$ cat src/rtl/tt_um_jleugeri_ttt_processor.sv
// Token-threshold processor: saturating good/bad token counters,
// fires a tstart pulse on threshold, tstop after a duration or bad abort.
module tt_um_jleugeri_ttt_processor #(
    parameter int NEW_TOKENS_BITS = 4,
    parameter int TOKENS_BITS     = 8,
    parameter int DURATION_BITS   = 8
) (
    input  logic                       clk,
    input  logic                       reset,
    input  logic                       enable,
    input  logic [NEW_TOKENS_BITS-1:0] new_good_tokens,
    input  logic [NEW_TOKENS_BITS-1:0] new_bad_tokens,
    input  logic                       cfg_we,
    input  logic [1:0]                 cfg_sel,
    input  logic [TOKENS_BITS-1:0]     cfg_data,
    output logic [1:0]                 tstartstop,
    output logic                       hot,
    output logic [TOKENS_BITS-1:0]     good_tokens,
    output logic [TOKENS_BITS-1:0]     bad_tokens
);

    // Two guard bits: one for the sign, one so that max + max delta
    // cannot overflow the signed sum before it is clamped.
    localparam int SW = TOKENS_BITS + 2;

    typedef enum logic {
        IDLE   = 1'b0,
        ACTIVE = 1'b1
    } state_t;

    state_t                     state_q, state_d;
    logic [TOKENS_BITS-1:0]     good_q, good_d;
    logic [TOKENS_BITS-1:0]     bad_q, bad_d;
    logic [DURATION_BITS-1:0]   rem_q, rem_d;
    logic [1:0]                 tss_q, tss_d;
    logic [TOKENS_BITS-1:0]     gthr_q, gthr_d;
    logic [TOKENS_BITS-1:0]     bthr_q, bthr_d;
    logic [DURATION_BITS-1:0]   dur_q, dur_d;
    logic [TOKENS_BITS-1:0]     g_next;
    logic [TOKENS_BITS-1:0]     b_next;
    logic [DURATION_BITS-1:0]   dur_eff;

    function automatic logic [TOKENS_BITS-1:0] sat_add(
        input logic [TOKENS_BITS-1:0]     cur,
        input logic [NEW_TOKENS_BITS-1:0] delta
    );
        logic signed [SW-1:0] s;
        s = $signed({2'b00, cur})
          + $signed({{(SW-NEW_TOKENS_BITS){delta[NEW_TOKENS_BITS-1]}}, delta});
        if (s[SW-1]) begin
            sat_add = '0;
        end else if (s[SW-2]) begin
            sat_add = '1;
        end else begin
            sat_add = s[TOKENS_BITS-1:0];
        end
    endfunction

    assign g_next  = sat_add(good_q, new_good_tokens);
    assign b_next  = sat_add(bad_q, new_bad_tokens);
    assign dur_eff = (dur_q == '0) ? DURATION_BITS'(1) : dur_q;

    // Next-state, counter and pulse logic; config writes land after the FSM step.
    always_comb begin
        state_d = state_q;
        good_d  = good_q;
        bad_d   = bad_q;
        rem_d   = rem_q;
        tss_d   = 2'b00;
        gthr_d  = gthr_q;
        bthr_d  = bthr_q;
        dur_d   = dur_q;
        if (enable) begin
            case (state_q)
                IDLE: begin
                    good_d = g_next;
                    bad_d  = b_next;
                    if (g_next >= gthr_q && b_next < bthr_q) begin
                        state_d = ACTIVE;
                        tss_d   = 2'b01;
                        rem_d   = dur_eff;
                    end
                end
                ACTIVE: begin
                    if (rem_q == DURATION_BITS'(1) || b_next >= bthr_q) begin
                        state_d = IDLE;
                        tss_d   = 2'b10;
                        good_d  = '0;
                        bad_d   = '0;
                        rem_d   = '0;
                    end else begin
                        rem_d  = rem_q - DURATION_BITS'(1);
                        good_d = g_next;
                        bad_d  = b_next;
                    end
                end
                default: state_d = IDLE;
            endcase
        end
        if (cfg_we) begin
            case (cfg_sel)
                2'd0:    gthr_d = cfg_data;
                2'd1:    bthr_d = cfg_data;
                2'd2:    dur_d  = cfg_data[DURATION_BITS-1:0];
                default: ;
            endcase
        end
    end

    // State and config registers with synchronous reset.
    always_ff @(posedge clk) begin
        if (reset) begin
            state_q <= IDLE;
            good_q  <= '0;
            bad_q   <= '0;
            rem_q   <= '0;
            tss_q   <= 2'b00;
            gthr_q  <= '1;
            bthr_q  <= '1;
            dur_q   <= DURATION_BITS'(1);
        end else begin
            state_q <= state_d;
            good_q  <= good_d;
            bad_q   <= bad_d;
            rem_q   <= rem_d;
            tss_q   <= tss_d;
            gthr_q  <= gthr_d;
            bthr_q  <= bthr_d;
            dur_q   <= dur_d;
        end
    end

    assign tstartstop  = tss_q;
    assign hot         = (state_q == ACTIVE);
    assign good_tokens = good_q;
    assign bad_tokens  = bad_q;

endmodule

$ cat config.mk
export PLATFORM = asap7
export DESIGN_NAME = tt_um_jleugeri_ttt_processor
export DESIGN_NICKNAME = d
export VERILOG_FILES = /design/src/rtl/tt_um_jleugeri_ttt_processor.sv
export SDC_FILE = /design/constraint.sdc
export NUM_CORES = 1
export LEC_CHECK = 0
export ABC_AREA = 1
export ABC_CLOCK_PERIOD_IN_PS = 745
export BUFFER_PORTS_ARGS = -buffer_cell BUFx4_ASAP7_75t_R
export CAP_MARGIN = 20
export CORE_MARGIN = 0.5
export CORE_UTILIZATION = 45
export CORNER = WC
export CTS_CLUSTER_DIAMETER = 5
export DETAILED_ROUTE_END_ITERATION = 10
export PLACE_DENSITY = 0.67
export SYNTH_ARGS = -nofsm -noshare
export SYNTH_HDL_FRONTEND = slang
export SYNTH_SLANG_ARGS = --single-unit
$ cat constraint.sdc
# times in ps, capacitances in fF
create_clock -name clk -period 745 [get_ports clk]
set_input_delay 186.25 -clock clk [delete_from_list [all_inputs] [get_ports clk]]
set_output_delay 186.25 -clock clk [all_outputs]
set_load 10 [all_outputs]
==> results of run 1 <==
[synthesized netlist by cell type (5+ instances only)]
library cell	count
AND2x2	32
AND3x1	11
AO21x1	15
AOI21x1	53
BUFx2	20
DFFHQNx1	51
INVx1	68
INVx2	5
NAND2x1	68
NAND2x2	15
NOR2x1	45
NOR2x2	18
OA211x2	7
OAI21x1	35
OR3x1	18
XNOR2x2	10
XOR2x2	20
[stage by stage]
stage               TNS [ps]  util (%)  hold WS [ps]
finish                     0      54.7           115
detailed placement     -2092      53.5           115
floorplan               -797         -           111
global route            -120      54.7           121
global placement       -2048      53.5           115
CTS                        0      54.2           115
[state kept, by name, summed over array words and instances, names as in the netlist]
name         flops
bthr_q           8
hot              1
gthr_q           8
rem_q            8
good_tokens      8
bad_tokens       8
tstartstop       2
dur_q            8
[final timing paths]
kind,from,endpoint,slack (ps),depth (start not counted)
max,new_good_tokens[0],rem_q[5],10,19
min reg2reg,bad_tokens[7],bad_tokens[7],115,3
min,bad_tokens[7],bad_tokens[7],115,3
max reg2reg,good_tokens[0],rem_q[5],27,19
[critical path, cell delays in order]
cell	delay (ps)
BUFx12f	20
AND2x4	27
FAx1	36
INVx1	36
FAx1	43
AO21x1	38
AOI21x1	18
AO21x1	36
XOR2x2	41
AOI21x1	29
XNOR2x2	66
NOR2x1	20
AOI21x1	19
OAI21x1	20
AOI21x1	32
NOR2x2	44
BUFx6f	41
OAI21x1	20
NOR2x2	21
[layout make-up]
cell class	instances	area share, %
clock inverter	1	0.137
clock buffer	6	0.960
inverter	76	5.09
multi-input combinational	378	56.4
tap	86	3.37
sequential	51	20.0
timing repair buffer	116	14.0
[layer usage]
| layer | vias up | GRT usage, % |
|---|---|---|
| M1 | 1852 | - |
| M4 | 29 | 1.61 |
| M6 | 0 | 0 |
| M5 | 0 | 1.89 |
| M2 | 2324 | 20.0 |
| M7 | - | 0 |
| M3 | 122 | 18.2 |
[report_power, final]
part           internal, uW  switching [uW]
Clock                  14.7            20.1
Combinational          46.4            55.2
Sequential             69.5            3.94
Total                   131            79.2
[repair_timing]
action                     in CTS  in global routing
pin swaps                      15                 27
setup buffers                   1                  5
resized for setup               2                  7
setup endpoints to repair       9                 24
[cells by family after synthesis]
kind of cell / share of synthesized area (%)
and+or+nand+nor: 34.9
AOI/OAI and AO/OA: 21.5
buffers and inverters: 9.74
DFF: 23.7
xor gates and xnor gates: 8.79
adders and majority gates: 1.40
==> impl_metrics.ini, run 1 <==
[outcome]
outcome = completed

[placed_design]
dpl_worst_slack_ps = -103
hpwl_um = 911
io_buffers = 40
post_dp_cell_area_um2 = 72.7
gp_congestion = 0.551
dp_cells = 701

[sta]
setup_viol = 0
rsz0062_at_grt = yes
max_slew.worst_pin.slew_ps = 226
hold_viol = 0
slew_headroom_pct = 29.3
timing.final.crit_share_pct = 98.6
fin_skew_ps = 6.49
period_minus_slack_ps = 735
setup_ws_ps = 10.4
max_freq_mhz = 1360
final_max_slew_viol_count = 0

[worst_setup_path]
critPathKind = input port to flop
path_max_fanout = 4
crit_arrival_ps = 798
required_ps = 809
setup.worst_path.start_class = input port
end_kind = flop

[finish]
final_layout_size_suffix_gt1_share_pct = 40.0
antenna_cells = 0
regArea_um2 = 14.9
multiInputGateArea_um2 = 42.0
stdcell_area_um2 = 74.4
fill_cells = 733
syn_to_final_growth_pct = 18.7
nNetsFinal = 653
fin_cells = 714
final_cell_mix = NAND2x1, BUFx2, INVx1
final_common_cell = NAND2x1

[cts]
postCtsHoldBufs = 0
worstSkewPairLatency_ps = 85
cts_root_buf = BUFx4
cts.htree.levels = 2
cts_buffers = 5
cts_num_sinks = 51
cts_buffer_depth = 2
cts_tree = built
path_clk_slew_ps = 43

[flow_run]
drv_cap = 0

[detailed_routing]
drc = 0
drt-total-wl_um = 1090
wl_per_cell_um = 1.52
m4_length_um = 43
m2Wirelength_um = 457
vias_per_cell = 6.06
maxUsedRoutingLayer = M5
dr.pass1.iters = 4
antenna_left = 0
drt_iter0_drc = 79
vias = 4327
wl_m3_um = 566

[synth]
syn_area_per_cell_um2 = 0.118
synthFlopType = DFFHQNx1
ys_async_sr_fraction_pct = 0
netlist_area_um2 = 62.7
synthCells = 532
synth.distinct_cells = 37
synth_top_cells_by_area = DFFHQNx1, AOI21x1, NAND2x1
seq_area_frac_synth_pct = 23.7
synth_top_cell_area_share_pct = 23.7
ys_warn_count = 1
synth-seq-cells = 51
synthesis.nets = 557
synth_top_area_cell = DFFHQNx1

[floorplanning]
die_area_um2 = 164
start_util_pct = 46.1
rows = 43
die_w_um = 12.8
core_region_area_um2 = 136
ios = 41
dieHeight_um = 12.8

[global_routing]
grt_pass1_wl_um = 1850
overflow = 0
grt_max_degree = 37
grtUsageTotal_pct = 8.65
grt_pass1_vias = 4162

[power_and_ir_drop]
p_leak_uw = 0.985
peakVddDrop_mv = 1.21
power_density_mw_per_mm2 = 2830
fin_total_pwr_uw = 211

[min_path]
min_path_type = flop to flop
(Power assumes the default switching activity.)
==> run 2: changes to the inputs <==
- CELL_PAD_IN_SITES_DETAIL_PLACEMENT: not set -> 0
- CELL_PAD_IN_SITES_GLOBAL_PLACEMENT: not set -> 1
- CORE_UTILIZATION: 45 -> 43
- PLACE_DENSITY: 0.67 -> 0.79
==> impl_metrics.ini, run 2 (synthesis results as in run 1) <==
[outcome]
outcome = completed

[sta]
max_slew.worst_pin.slew_ps = 231
setup_viol = 0
final_max_slew_viol_count = 0
rsz0062_at_grt = yes
slew_headroom_pct = 27.8
fin_skew_ps = 5.95
max_freq_mhz = 1370
period_minus_slack_ps = 732
timing.final.crit_share_pct = 98.2
hold_viol = 0

[finish]
regArea_um2 = 14.9
syn_to_final_growth_pct = 20.3
final_core_util_pct = 52.9
nNetsFinal = 659
final_layout_size_suffix_gt1_share_pct = 40.5
final_common_cell = NAND2x1
fin_cells = 723
stdcell_area_um2 = 75.4
final_cell_mix = NAND2x1, INVx1, BUFx2
fill_cells = 810
antenna_cells = 0
multiInputGateArea_um2 = 41.9

[worst_setup_path]
reg2regPathDepth = 19
r2r_slack_ps = 28
setup.worst_path.start_class = input port
end_kind = flop
required_ps = 810
r2r-end = rem_q[5]
path_max_fanout = 4
r2r-start = good_tokens[0]
crit_arrival_ps = 796
critPathKind = input port to flop
startpoint = new_good_tokens[0]

[global_routing]
grtUsageTotal_pct = 8.53
grt_max_degree = 37
grt_pass1_wl_um = 1860
overflow = 0
grt_pass1_vias = 4259

[placed_design]
post_dp_cell_area_um2 = 73.4
io_buffers = 40
hpwl_um = 920
dp_cells = 710
gp_congestion = 0.564

[floorplanning]
start_util_pct = 44.0
dieHeight_um = 13.1
die_w_um = 13.1
ios = 41
rows = 44
die_area_um2 = 171
core_region_area_um2 = 142

[cts]
cts_buffers = 5
cts_buffer_depth = 2
cts_num_sinks = 51
worstSkewPairLatency_ps = 86
cts.htree.levels = 2
cts_root_buf = BUFx4
postCtsHoldBufs = 0
path_clk_slew_ps = 43
cts_tree = built

[min_path]
min_path_type = flop to flop
holdPathEnd = bad_tokens[7]
min-delay-start = bad_tokens[7]
holdPathStages = 3

[power_and_ir_drop]
p_leak_uw = 1.00
peakVddDrop_mv = 1.03
power_density_mw_per_mm2 = 2950

[detailed_routing]
drt_iter0_drc = 34
drt-total-wl_um = 1110
m4_length_um = 44
dr.pass1.iters = 3
vias = 4374
wl_per_cell_um = 1.54
m2Wirelength_um = 474
wl_m3_um = 570
antenna_left = 0
vias_per_cell = 6.05
drc = 0

[flow_run]
drv_cap = 0
[run 2: what timing repair did]
item | in CTS | in global routing
pin swaps | 12 | 20
cloned | 0 | 0
setup buffers | 1 | 4
resized for setup | 2 | 5
endpoints found under the setup margin | 9 | 24
hold endpoints to repair | 0 | 0
[run 2: worst max-delay path by stage]
stage / to / cells past startpoint / slack [ps]
finish: rem_q[5] / 19 / 13
global route: rem_q[5] / 19 / -15
CTS: rem_q[5] / 19 / 2
detailed placement: rem_q[5] / 19 / -104
global placement: rem_q[3] / 19 / -98
floorplan: rem_q[1] / 18 / -69
[run 2: layout make-up]
type	count	share of cell area (%)
repair buffers	122	14.6
inverters	76	5.03
flip-flops and latches	51	19.7
clock buffers	8	1.57
well taps	88	3.40
multi-input cells	378	55.6
[run 2: critical path, cell delays in order]
cell,delay [ps]
BUFx12f,19
AND2x4,27
FAx1,36
INVx1,36
FAx1,44
AO21x1,38
AOI21x1,19
AO21x1,36
XOR2x2,41
AOI21x1,28
XNOR2x2,66
INVx2,15
NAND3x1,16
OAI21x1,28
AOI21x1,31
NOR2x2,43
BUFx6f,41
OAI21x1,21
NOR2x2,22
[run 2: where the power goes]
| part | leakage [uW] | internal, uW | total, uW | switching, uW |
|---|---|---|---|---|
| clock network | 0.0219 | 23.9 | 44.7 | 20.9 |
| registers | 0.146 | 69.5 | 73.5 | 3.86 |
| logic | 0.835 | 47.7 | 104 | 55.5 |
[run 2: through the flow]
step / setup TNS (ps) / hold slack [ps] / total power, uW / setup slack (ps)
global route: -113 / 123 / 230 / -14.9
CTS: 0 / 118 / 222 / 1.67
floorplan: -797 / 111 / 156 / -69.4
finish: 0 / 116 / 222 / 13.2
detailed placement: -2197 / 118 / 179 / -104
global placement: -2102 / 115 / 178 / -97.7
[run 2: routing by layer]
layer  track usage [%]  vias up  share of wire [%]
M7                   0        -                  0
M6                   0        0                  0
M5                1.85        0                1.9
M4                1.39       26                4.0
M3                17.9      118                 51
M2                19.8     2366                 43
M1                   -     1864                  -
==> run 3: changes to the inputs <==
- MAX_ROUTING_LAYER: not set -> M5
==> impl_metrics.ini, run 3 (synthesis results as in run 1) <==
[cts]
path_clk_slew_ps = 42
cts_buffer_depth = 2
cts_root_buf = BUFx4
cts.htree.levels = 2
cts_buffers = 5
cts_tree = built
worstSkewPairLatency_ps = 86
cts_num_sinks = 51

[finish]
final_common_cell = NAND2x1
nNetsFinal = 659
stdcell_area_um2 = 75.5
final_cell_mix = NAND2x1, BUFx2, INVx1
fill_cells = 792
antenna_cells = 0
syn_to_final_growth_pct = 20.4
fin_cells = 723
final_layout_size_suffix_gt1_share_pct = 40.5

[floorplanning]
rows = 44
start_util_pct = 44.0
dieHeight_um = 13.1
ios = 41
core_region_area_um2 = 142
die_area_um2 = 171
die_w_um = 13.1

[power_and_ir_drop]
peakVddDrop_mv = 1.07
power_density_mw_per_mm2 = 2950
p_leak_uw = 1.00

[placed_design]
io_buffers = 40
dp_cells = 710
hpwl_um = 924
dpl_worst_slack_ps = -105
post_dp_cell_area_um2 = 73.4
gp_congestion = 0.613

[sta]
setup_ws_ps = 12.1
timing.final.crit_share_pct = 98.4
setup_viol = 0
fin_skew_ps = 5.80
max_slew.worst_pin.slew_ps = 229
period_minus_slack_ps = 733
rsz0062_at_grt = yes
max_freq_mhz = 1360
slew_headroom_pct = 28.6
final_max_slew_viol_count = 0
hold_viol = 0

[worst_setup_path]
setup.worst_path.start_class = input port
cpMostUsedCell = AOI21x1
critPathMaxStageDelay_ps = 67
slowest_stage = XNOR2x2
path_max_fanout = 4
critPathKind = input port to flop
worstPathCellList = BUFx12f -> AND2x4 -> FAx1 -> INVx1 -> FAx1 -> AO21x1 -> AOI21x1 -> AO21x1 -> XOR2x2 -> AOI21x1 -> XNOR2x2 -> INVx2 -> NAND3x1 -> OAI21x1 -> AOI21x1 -> NOR2x2 -> BUFx6f -> OAI21x1 -> NOR2x2
end_kind = flop
required_ps = 810
crit_arrival_ps = 798

[global_routing]
grtUsageTotal_pct = 11.1
grt_pass1_wl_um = 1870
grt_max_degree = 37
overflow = 0
grt_pass1_vias = 4279

[detailed_routing]
m4_length_um = 49
dr.pass1.iters = 3
drt_iter0_drc = 47
drc = 0
vias = 4403
drt-total-wl_um = 1110
wl_m3_um = 567
wl_per_cell_um = 1.54
antenna_left = 0
vias_per_cell = 6.09
m2Wirelength_um = 475

[flow_run]
drv_cap = 0

[outcome]
outcome = completed

[min_path]
min_path_type = flop to flop
-- run 3: power by group --
| part | internal [uW] | switching (uW) |
|---|---|---|
| clock | 23.9 | 20.9 |
| combinational | 47.7 | 55.8 |
| sequential | 69.5 | 3.90 |
| total | 141 | 80.5 |
-- run 3: per-stage QoR --
step                      TNS [ps]  utilization, %  total power, uW  hold WS, ps
final                            0            53.0              223          116
after floorplan               -797               -              156          111
after global placement       -2106            51.6              178          115
after CTS                        0            52.5              222          118
after detailed placement     -2171            51.6              179          117
after global routing          -102            53.0              229          122
-- run 3: layout make-up --
cell class                 instances  area [um2]  share of cell area (%)
clock buffer                       8        1.18                    1.56
multi-input combinational        378        42.1                    55.8
timing repair buffer             122        11.0                    14.5
sequential                        51        14.9                    19.7
tap                               88        2.57                    3.40
inverter                          76        3.78                    5.00
-- run 3: layer usage --
metal | up-vias | part of all wire [%] | GRT usage (%)
M5 | 0 | 2.1 | 1.93
M6 | 0 | 0 | -
M3 | 124 | 51 | 18.1
M7 | - | 0 | -
M2 | 2388 | 43 | 19.7
M1 | 1864 | - | -
M4 | 27 | 4.4 | 1.54
-- run 3: what timing repair did --
item	4_1_cts	5_1_grt
setup endpoints to repair	9	24
gates resized for setup	2	8
pin swaps	13	21
setup buffers	1	4
hold buffers	0	0
-- run 3: critical path: cells and delay by family --
family	cells	cell delay, ps
XOR/XNOR	2	108
adder cells (fa/ha/maj)	2	80
AND/OR/NAND/NOR	4	107
AO/OA/AOI/OAI	7	201
buffers and inverters	4	111
-- run 3: path summary, 6_finish.rpt --
path / slack [ps] / startpoint / endpoint / cells after the start
setup reg to reg: 26 / good_tokens[0] / rem_q[3] / 19
setup / recovery: 12 / new_good_tokens[0] / rem_q[3] / 19
hold reg to reg: 116 / bad_tokens[7] / bad_tokens[7] / 3
hold / removal: 116 / bad_tokens[7] / bad_tokens[7] / 3
